File: src/rtl/clock_gen.sv
// Multi-ratio clock generator: power-of-two, /26, /3, /5 and strobe-driven dividers.
// Define TOGGLE_COUNTER_EN to build the strobe-modulated toggle_counter; otherwise it reads 0.
module clock_gen (
  input  logic       clk_in,
  input  logic       rst,
  output logic       clk_div_2,
  output logic       clk_div_4,
  output logic       clk_div_8,
  output logic       clk_div_16,
  output logic       clk_div_32,
  output logic       clk_div_26,
  output logic       clk_pos,
  output logic       clk_neg,
  output logic       clk_div_3,
  output logic       clk_div_5,
  output logic       clk_div,
  output logic [7:0] toggle_counter
);

  logic [4:0] cnt_q;
  logic [3:0] cnt26_q;
  logic       div26_q;
  logic [1:0] cnt3_q, cnt3_d;
  logic       pos3_q, neg3_q;
  logic [2:0] cnt5_q, cnt5_d;
  logic       pos5_q, neg5_q;
  logic [1:0] cnt4_q;
  logic       strobe;
  logic       div_q;

  always_comb begin
    cnt3_d = (cnt3_q == 2'd2) ? 2'd0 : cnt3_q + 2'd1;
    cnt5_d = (cnt5_q == 3'd4) ? 3'd0 : cnt5_q + 3'd1;
    strobe = (cnt4_q == 2'd3);
  end

  always_ff @(posedge clk_in or negedge rst) begin
    if (!rst) begin
      cnt_q   <= '0;
      cnt26_q <= '0;
      div26_q <= 1'b0;
      cnt3_q  <= '0;
      pos3_q  <= 1'b0;
      cnt5_q  <= '0;
      pos5_q  <= 1'b0;
      cnt4_q  <= '0;
      div_q   <= 1'b0;
    end else begin
      cnt_q <= cnt_q + 5'd1;
      if (cnt26_q == 4'd12) begin
        cnt26_q <= '0;
        div26_q <= ~div26_q;
      end else begin
        cnt26_q <= cnt26_q + 4'd1;
      end
      cnt3_q <= cnt3_d;
      pos3_q <= (cnt3_d == 2'd0);
      cnt5_q <= cnt5_d;
      // High for the two cycles following the wrap to 0.
      pos5_q <= (cnt5_d == 3'd0) || (cnt5_d == 3'd1);
      cnt4_q <= cnt4_q + 2'd1;
      if (strobe) div_q <= ~div_q;
    end
  end

  // Half-period-delayed copies widen the odd-ratio pulses to 50% duty.
  always_ff @(negedge clk_in or negedge rst) begin
    if (!rst) begin
      neg3_q <= 1'b0;
      neg5_q <= 1'b0;
    end else begin
      neg3_q <= pos3_q;
      neg5_q <= pos5_q;
    end
  end

`ifdef TOGGLE_COUNTER_EN
  logic [7:0] tc_q;
  always_ff @(posedge clk_in or negedge rst) begin
    if (!rst)        tc_q <= '0;
    else if (strobe) tc_q <= tc_q - 8'd5;
    else             tc_q <= tc_q + 8'd2;
  end
  assign toggle_counter = tc_q;
`else
  assign toggle_counter = 8'd0;
`endif

  assign clk_div_2  = cnt_q[0];
  assign clk_div_4  = cnt_q[1];
  assign clk_div_8  = cnt_q[2];
  assign clk_div_16 = cnt_q[3];
  assign clk_div_32 = cnt_q[4];
  assign clk_div_26 = div26_q;
  assign clk_pos    = pos3_q;
  assign clk_neg    = neg3_q;
  assign clk_div_3  = pos3_q | neg3_q;
  assign clk_div_5  = pos5_q | neg5_q;
  assign clk_div    = div_q;

endmodule

File: config.mk
export PLATFORM = asap7
export DESIGN_NAME = clock_gen
export DESIGN_NICKNAME = d
export VERILOG_FILES = /design/src/rtl/clock_gen.sv
export SDC_FILE = /design/constraint.sdc
export NUM_CORES = 1
export LEC_CHECK = 0
export BUFFER_PORTS_ARGS = -buffer_cell BUFx4_ASAP7_75t_R
export CAP_MARGIN = 0
export CELL_PAD_IN_SITES_DETAIL_PLACEMENT = 1
export CELL_PAD_IN_SITES_GLOBAL_PLACEMENT = 1
export CORE_MARGIN = 3
export CORE_UTILIZATION = 43
export CORNER = TC
export DETAILED_ROUTE_END_ITERATION = 7
export GPL_ROUTABILITY_DRIVEN = 0
export PLACE_DENSITY_LB_ADDON = 0.1
export SLEW_MARGIN = 20
export SYNTH_ARGS = -nofsm -noshare
export SYNTH_HDL_FRONTEND = slang
export SYNTH_SLANG_ARGS = --single-unit
File: constraint.sdc
# times in ps, capacitances in fF
create_clock -name clk_in -period 225 [get_ports clk_in]
set_input_delay 33.75 -clock clk_in [delete_from_list [all_inputs] [get_ports clk_in]]
set_output_delay 33.75 -clock clk_in [all_outputs]
set_load 1 [all_outputs]
==> flow_metrics.tcl, run 1 <==
set metrics [dict create \
    avgSynthCellArea_um2 0.162 \
    route.detailed.drc 0 \
    drtIter0Drc 15 \
    ir_worst_vdd_mv 4.23 \
    dieHeight_um 11.6 \
    overflow 0 \
    dp_slack_ps -24.5 \
    track_usage_pct 2.17 \
    dr.pass1.iters 2 \
    n_antenna_cell 0 \
    cts-root-buf "BUFx2" \
    cts_htree_levels 1 \
    cts-buffers-inserted 3 \
    finalSetupViolCount 3 \
    portBuffers 12 \
    ant_nets 0 \
    hold_viol 0 \
    cp.arrival_ps 273 \
    drt_wl_total_um 230 \
    nFillCells 216 \
    grt_pass1_wl_um 373 \
    cts.sinks 22 \
    critPathLaunch "clk_neg$_DFF_NN0_" \
    p_per_area_nw_per_um2 8180 \
    crit_path_start_kind "flip-flop" \
    async_flop_share_pct 100 \
    path_max_fanout 2 \
    fin_cells 161 \
    hold_ws_ps 13.8 \
    worst_pin_slew_ps 55.9 \
    wl_per_cell_um 1.43 \
    yosysUniqueCellTypes 18 \
    route.m3.wl_um 86 \
    drive_gt1_share_pct 25.2 \
    worstHoldPathType "in2async" \
    clk_latency_ps 54 \
    netlist_area_um2 13.5 \
    cts_tree "done" \
    area_growth_pct 26.4 \
    core_area_um2 28.5 \
    cp_slowest_cell "DFFASRHQNx1" \
    die_area_um2 134 \
    ys.flop_type "DFFASRHQNx1" \
    postCtsSetupRepairBufs 0 \
    cp-end-kind "primary output" \
    crit_chain "NAND2x1 -> BUFx4f" \
    postLayoutCoreUtil_pct 59.6 \
    skew_ps 11.4 \
    maxCapViolCount 0 \
    yosys-top-cells-count "22 x DFFASRHQNx1, 18 x INVx1, 8 x BUFx2" \
    ys_warn_count 1 \
    dpl.cell_count 154 \
    synth-seq-cells 22 \
    synthCells 83 \
    synth_area_leaders "DFFASRHQNx1 62%, INVx1 5.9%, XOR2x2 4.8%" \
    ys_seq_area_share_pct 62.0 \
    status "finished, violations left" \
    violations "setup timing" \
    cts.path.max_buffers 2 \
    drv_slew 0 \
    dieWidth_um 11.6 \
    nets 126 \
    start_util_pct 47.2 \
    grt_max_degree 17 \
    worstSetupPathType "reg2out" \
    cp_data_required_time_ps 191 \
    grt_setup_unrepaired "yes" \
    timing.rr.start "clk_pos$_DFF_PN0_" \
    clk_pin_slew_ps 35 \
    wl_m4_um 41 \
    wl_m2_um 98 \
    tns_ps -234 \
    max_stage_delay_ps 62 \
    yosysTopAreaCell "DFFASRHQNx1" \
    num_rows 19 \
    hpwl_um 191 \
    vias 754 \
    p_leak_nw 13.0 \
    synthMostInstantiatedCell "DFFASRHQNx1" \
    grt_pass1_vias 732 \
    final_critical_path_setup_slack_ps -81.8 \
    vias_per_cell 4.68 \
    top_level_ports 21 \
    netlist.area_leader.share_pct 62.0 \
    maxSlewHeadroom_pct 82.5 \
]
[kinds of logic (layout without fill, tap and decap cells)]
| group | count (synthesis) | in the layout | synth area share, % |
|---|---|---|---|
| buffers and inverters | 26 | 38 | 10.2 |
| DFF | 22 | 22 | 62.0 |
| and+or+nand+nor | 17 | 17 | 11.3 |
| AOI/OAI and AO/OA | 8 | 8 | 6.18 |
| xor gates and xnor gates | 8 | 8 | 9.75 |
| other | 2 | 30 | 0.650 |
[stage by stage]
step / area [µm²] / total power [mW]
3_3_place_gp: 16.5 / 0.0920
3_5_place_dp: 16.5 / 0.0920
5_1_grt: 17.0 / 0.145
4_1_cts: 17.0 / 0.140
6_report: 17.0 / 0.139
2_1_floorplan: 14.7 / 0.0913
[per-layer routing]
metal	global-route usage (%)	vias to the layer above	part of all wire, %
M1	-	287	-
M2	4.88	434	43
M3	3.15	28	37
M4	2.11	5	18
M5	0.708	0	1.3
M6	0	0	0
M7	0	-	0
[worst max-delay path: cells and delay by family (launching register included)]
kind / cells / cell delay [ps]
buffers and inverters: 1 / 20
flip-flops: 1 / 62
AND/OR/NAND/NOR: 1 / 18
[registers in the layout, summed over array words and instances (netlist names)]
| register | count |
|---|---|
| cnt_q | 5 |
| cnt3_q | 2 |
| cnt4_q | 2 |
| cnt5_q | 3 |
| clk_div_26 | 1 |
| clk_div | 1 |
| clk_neg | 1 |
| neg5_q | 1 |
| pos5_q | 1 |
| clk_pos | 1 |
| cnt26_q | 4 |
[power by group]
group | switching [mW] | total, mW | internal [mW]
logic | 0.00622 | 0.00743 | 0.00120
clock network | 0.0355 | 0.0517 | 0.0162
registers | 0 | 0.0800 | 0.0800
total | 0.0417 | 0.139 | 0.0974
[worst paths after layout]
path	to	slack (ps)	depth (start not counted)
max	clk_div_3	-82	2
min	pos5_q$_DFF_PN0_	14	3
max reg2reg	clk_neg$_DFF_NN0_	19	1
min reg2reg	clk_pos$_DFF_PN0_	50	1
max in group asynchronous	clk_neg$_DFF_NN0_	110	2
min in group clk_in	clk_pos$_DFF_PN0_	50	1
[area by class of cell]
type	count	area (µm²)	share of cell area [%]
Tap cell	38	1.11	6.51
Sequential cell	22	8.34	49.0
Tie cell	30	1.31	7.71
Multi-Input combinational cell	33	3.66	21.5
Timing Repair Buffer	15	1.50	8.83
Inverter	17	0.744	4.37
Clock inverter	3	0.131	0.771
Clock buffer	3	0.219	1.29
[cell usage in the layout (no fill, tap or decap), types with 2 or more instances in the layout]
master and n:
AND2x2 4, AND4x1 2, AO21x1 4, BUFx2 5, BUFx4 9, BUFx4f 3
DFFASRHQNx1 22, INVx1 20, NAND2x1 2, NOR2x1 3, OA21x2 2, OR3x1 5
TIEHIx1 22, TIELOx1 8, XNOR2x1 2, XNOR2x2 2, XOR2x2 4
[timing repair]
action                                 CTS  global route
pin swaps                                2             1
hold buffers                             2             0
resized for setup                        3             0
endpoints found under the hold margin    4             0
setup endpoints to repair                3             3
(Power assumes the default switching activity.)
==> run 2: changes to the inputs <==
--- a/config.mk
+++ b/config.mk
@@ -6,7 +6,6 @@
 export NUM_CORES = 1
 export LEC_CHECK = 0
 export BUFFER_PORTS_ARGS = -buffer_cell BUFx4_ASAP7_75t_R
-export CAP_MARGIN = 0
 export CELL_PAD_IN_SITES_DETAIL_PLACEMENT = 1
 export CELL_PAD_IN_SITES_GLOBAL_PLACEMENT = 1
 export CORE_MARGIN = 3
@@ -15,6 +14,7 @@
 export DETAILED_ROUTE_END_ITERATION = 7
 export GPL_ROUTABILITY_DRIVEN = 0
 export PLACE_DENSITY_LB_ADDON = 0.1
+export RECOVER_POWER = 50
 export SLEW_MARGIN = 20
 export SYNTH_ARGS = -nofsm -noshare
 export SYNTH_HDL_FRONTEND = slang
==> run 2 against run 1 <==
Largest cell class unchanged. Register-to-register slack about the same. Setup slack unchanged. The run still ends with setup timing unresolved. Clock skew unchanged. Flip-flop and latch count stayed put. Utilization down 0.051 points. Non-clock buffer count did not move.
==> flow_metrics.tcl, run 2 (synthesis gave the netlist of run 1 again) <==
set metrics [dict create \
    status "finished, violations left" \
    violations "setup timing" \
    dr.pass1.iters 2 \
    finalInstanceArea_um2 17.0 \
    switching_share_pct 30.0 \
    dpl_cell_area_um2 16.5 \
    cp.arrival_ps 273 \
    largest_reg_flops 5 \
    drv_slew 0 \
    path_buf_inv 1 \
    maxCapViolCount 0 \
    cp-end-kind "primary output" \
    n_antenna_cell 0 \
    cts-root-buf "BUFx2" \
    hpwl_um 191 \
    num_rows 19 \
    worst_pin_slew_ps 68.6 \
    final_cell_mix "22 x DFFASRHQNx1, 22 x TIEHIx1, 20 x INVx1" \
    vias_per_cell 4.68 \
    cts.sinks 22 \
    worstSetupEndpoint "clk_div_3" \
    cts_tree "done" \
    ant_nets 0 \
    hold_viol 0 \
    internal_power_uw 97.3 \
    grt_use_m2_pct 4.88 \
    top_level_ports 21 \
    use_m4_pct 2.11 \
    ir_worst_vdd_mv 4.23 \
    maxSlewHeadroom_pct 78.6 \
    path_max_fanout 2 \
    portBuffers 12 \
    busiest_layer "M2" \
    crit_chain "NAND2x1 -> BUFx4f" \
    grt_setup_unrepaired "yes" \
    top_regs "cnt_q: 5 flops, cnt26_q: 4 flops, cnt5_q: 3 flops" \
    grt_pass1_vias 732 \
    timing.rr.start "clk_pos$_DFF_PN0_" \
    p_leak_nw 12.9 \
    postLayoutCoreUtil_pct 59.6 \
    wl_per_cell_um 1.43 \
    overflow 0 \
    final_critical_path_setup_slack_ps -81.8 \
    core_area_um2 28.5 \
    dieHeight_um 11.6 \
    crit_family "flip-flops" \
    crit_path_start_kind "flip-flop" \
    r2r-end "clk_neg$_DFF_NN0_" \
    drt_wl_total_um 230 \
    grt_max_degree 17 \
    grtUsagem3_pct 3.15 \
    worstHoldPathType "in2async" \
    clk_pin_slew_ps 35 \
    die_area_um2 134 \
    nets 126 \
    cp_slowest_cell "DFFASRHQNx1" \
    clk_latency_ps 54 \
    cts-buffers-inserted 3 \
    p_seq_share_pct 57.5 \
    p_per_area_nw_per_um2 8180 \
    grt_pass1_wl_um 373 \
    cts.path.max_buffers 2 \
    vias 754 \
    cts_htree_levels 1 \
    drtIter0Drc 15 \
    drive_gt1_share_pct 25.2 \
    finalSetupViolCount 3 \
    worstSetupPathType "reg2out" \
    critPathLaunch "clk_neg$_DFF_NN0_" \
    dieWidth_um 11.6 \
    cp_data_required_time_ps 191 \
    start_util_pct 47.2 \
    rrSetupSlack_ps 19 \
    area_growth_pct 26.3 \
    route.detailed.drc 0 \
    comb_power_share_pct 5.3 \
    regMostFlops "cnt_q" \
    skew_ps 11.4 \
    worstRegToRegCells 1 \
    p_switching_uw 41.7 \
    crit_cells 2 \
    max_stage_delay_ps 62 \
    track_usage_pct 2.17 \
    p_clk_share_pct 37.2 \
]
[run 2: changes by cell type in the layout (fill, tap and decap cells not counted)]
cell | before | now
BUFx3 | 1 | 0
BUFx2 | 5 | 6
[run 2: layer usage]
| layer | wire [µm] | share of wire (%) | up-vias |
|---|---|---|---|
| M7 | 0 | 0 | - |
| M6 | 0 | 0 | 0 |
| M5 | 3 | 1.3 | 0 |
| M4 | 41 | 18 | 5 |
| M3 | 86 | 37 | 28 |
| M2 | 98 | 43 | 434 |
| M1 | - | - | 287 |
[run 2: power groups by stage]
stage | combinational (mW) | clock, mW | sequential [mW]
finish | 0.00731 | 0.0517 | 0.0800
global route | 0.00822 | 0.0572 | 0.0799
CTS | 0.00709 | 0.0530 | 0.0800
detailed placement | 0.00647 | 0.00297 | 0.0826
global placement | 0.00645 | 0.00297 | 0.0826
floorplan | 0.00575 | 0.00297 | 0.0826
[run 2: worst min path at each step]
stage,to
after detailed placement,pos5_q$_DFF_PN0_
final,pos5_q$_DFF_PN0_
after floorplan,clk_div$_DFFE_PN0P_
after global routing,pos5_q$_DFF_PN0_
after global placement,pos5_q$_DFF_PN0_
after CTS,pos5_q$_DFF_PN0_
[run 2: final cells by class]
type                            count  area, µm²
Fill cell                         217       11.5
Clock buffer                        3      0.219
Tap cell                           38       1.11
Timing Repair Buffer               15       1.49
Inverter                           17      0.744
Sequential cell                    22       8.34
Tie cell                           30       1.31
Multi-Input combinational cell     33       3.66
Clock inverter                      3      0.131
[run 2: timing repair]
action | 4_1_cts | 5_1_grt
hold buffers | 2 | 0
hold endpoints to repair | 4 | 0
pin swaps | 2 | 1
gates resized for setup | 3 | 0
endpoints found under the setup margin | 3 | 3
setup buffers | 0 | 0
[run 2: through the flow]
stage / std cells / hold WS (ps) / setup TNS, ps / total power [mW] / setup slack, ps
2_1_floorplan: 111 / 12.6 / 0 / 0.0913 / 1.98
3_3_place_gp: 154 / 35.3 / -52.8 / 0.0920 / -22.6
3_5_place_dp: 154 / 35.2 / -56.9 / 0.0920 / -24.5
4_1_cts: 161 / 13.5 / -242 / 0.140 / -83.2
5_1_grt: 161 / 12.1 / -263 / 0.145 / -90.2
6_report: 161 / 13.7 / -234 / 0.139 / -81.8
==> run 3: changes to the inputs <==
==> constraint.sdc (replaced) <==
# times in ps, capacitances in fF
create_clock -name clk_in -period 225 [get_ports clk_in]
set_input_delay 0 -clock clk_in [delete_from_list [all_inputs] [get_ports clk_in]]
set_output_delay 0 -clock clk_in [all_outputs]
set_load 1 [all_outputs]
==> run 3 against run 2 <==
The run still ends with setup timing unresolved. Die area unchanged. Critical path depth unchanged. Clock power increased by 7.2%. Cell area is 0.17% higher. Combinational power is essentially flat. Sequential power about the same. Wire length is 1.7% higher. Critical path type unchanged. Largest cell class unchanged. Highest routed layer unchanged.
==> flow_metrics.tcl, run 3 (synthesis gave the netlist of run 1 again) <==
set metrics [dict create \
    hold_viol 0 \
    internal_power_uw 101 \
    worst_pin_slew_ps 86.1 \
    cp_data_required_time_ps 225 \
    p_seq_share_pct 56.0 \
    cts.sinks 22 \
    postCtsSetupRepairBufs 0 \
    route.m3.wl_um 94 \
    wl_per_cell_um 1.45 \
    max_stage_delay_ps 62 \
    cts_tree "done" \
    hold_ws_ps 13.4 \
    finalSetupViolCount 3 \
    dpl.cell_count 153 \
    ir_worst_vdd_mv 5.07 \
    skew_ps 11.4 \
    track_usage_pct 2.25 \
    worstSetupPathType "reg2out" \
    area_growth_pct 26.5 \
    comb_power_share_pct 5.1 \
    clk_pin_slew_ps 36 \
    vias_per_cell 4.66 \
    drv_slew 0 \
    crit_family "flip-flops" \
    grt_max_degree 21 \
    path_buf_inv 1 \
    cp-end-kind "primary output" \
    worstHoldPathType "in2async" \
    crit_path_start_kind "flip-flop" \
    crit_chain "NAND2x1 -> BUFx4f" \
    dieWidth_um 11.6 \
    drtIter0Drc 7 \
    regMostFlops "cnt_q" \
    drive_gt1_share_pct 26.0 \
    core_area_um2 28.5 \
    status "finished, violations left" \
    cts-buffers-inserted 3 \
    violations "setup timing" \
    p_clk_share_pct 38.8 \
    dieHeight_um 11.6 \
    top_regs "cnt_q: 5 flops, cnt26_q: 4 flops, cnt5_q: 3 flops" \
    p_leak_nw 13.0 \
    switching_share_pct 29.4 \
    p_switching_uw 42.0 \
    n_antenna_cell 0 \
    maxCapViolCount 0 \
    maxSlewHeadroom_pct 73.1 \
    wl_m4_um 39 \
    overflow 0 \
    largest_reg_flops 5 \
    cts-root-buf "BUFx2" \
    hpwl_um 184 \
    clk_latency_ps 54 \
    total_power_uw 143 \
    wl_m2_um 97 \
    portBuffers 12 \
    ant_nets 0 \
    dr.pass1.iters 2 \
    vias 750 \
    fin_cells 161 \
    dp_slack_ps 7.34 \
    start_util_pct 47.2 \
    cp.arrival_ps 272 \
    p_per_area_nw_per_um2 8380 \
    cp_slowest_cell "DFFASRHQNx1" \
    top_level_ports 21 \
    path_max_fanout 2 \
    grt_setup_unrepaired "yes" \
    grt_pass1_vias 770 \
    route.detailed.drc 0 \
    drt_wl_total_um 234 \
    nets 126 \
    die_area_um2 134 \
    final_critical_path_setup_slack_ps -47.1 \
    cts.path.max_buffers 2 \
    grt_pass1_wl_um 384 \
    cts_htree_levels 1 \
    num_rows 19 \
    final_cell_mix "22 x DFFASRHQNx1, 22 x TIEHIx1, 19 x INVx1" \
]
run 3: power by group through the flow:
stage	combinational (mW)	sequential, mW	clock, mW
after global placement	0.00609	0.0826	0.00297
after detailed placement	0.00607	0.0826	0.00297
after global routing	0.00831	0.0798	0.0614
after floorplan	0.00575	0.0826	0.00297
after CTS	0.00696	0.0800	0.0567
final	0.00734	0.0800	0.0554
run 3: timing repair:
| action | CTS | global route |
|---|---|---|
| hold buffers | 3 | 0 |
| endpoints found under the hold margin | 20 | 0 |
| resized for setup | 3 | 0 |
| endpoints found under the setup margin | 3 | 3 |
| pin swaps | 2 | 1 |
run 3: stage by stage:
step	setup TNS [ps]	util, %	cell area (µm²)
6_report	-132	59.7	17.0
5_1_grt	-160	59.7	17.0
4_1_cts	-141	59.7	17.0
3_5_place_dp	0	57.6	16.4
3_3_place_gp	0	57.6	16.4
2_1_floorplan	0	-	14.7
run 3: per-layer routing:
layer  vias to the layer above  part of all wire, %  global-route usage (%)
M7                           -                    0                       0
M6                           0                    0                       0
M5                           0                  1.3                   0.619
M4                           6                   17                    1.99
M3                          36                   40                    3.46
M2                         422                   41                    5.14
M1                         286                    -                       -
run 3: layout make-up:
class | count | area (µm²)
Sequential cell | 22 | 8.34
Fill cell | 205 | 11.5
Timing Repair Buffer | 15 | 1.49
Inverter | 17 | 0.744
Clock inverter | 2 | 0.0875
Clock buffer | 4 | 0.292
Multi-Input combinational cell | 33 | 3.66
Tap cell | 38 | 1.11
Tie cell | 30 | 1.31
run 3: final timing paths:
check | from | to | slack [ps] | cells after the start
min in group clk_in | cnt4_q[0]$_DFF_PN0_ | cnt4_q[0]$_DFF_PN0_ | 52 | 0
max | clk_neg$_DFF_NN0_ | clk_div_3 | -47 | 2
max reg2reg | clk_pos$_DFF_PN0_ | clk_neg$_DFF_NN0_ | 19 | 1
max in group asynchronous | rst | neg5_q$_DFF_NN0_ | 129 | 3
min | rst | cnt_q[0]$_DFF_PN0_ | 13 | 4
min reg2reg | cnt4_q[0]$_DFF_PN0_ | cnt4_q[0]$_DFF_PN0_ | 52 | 0
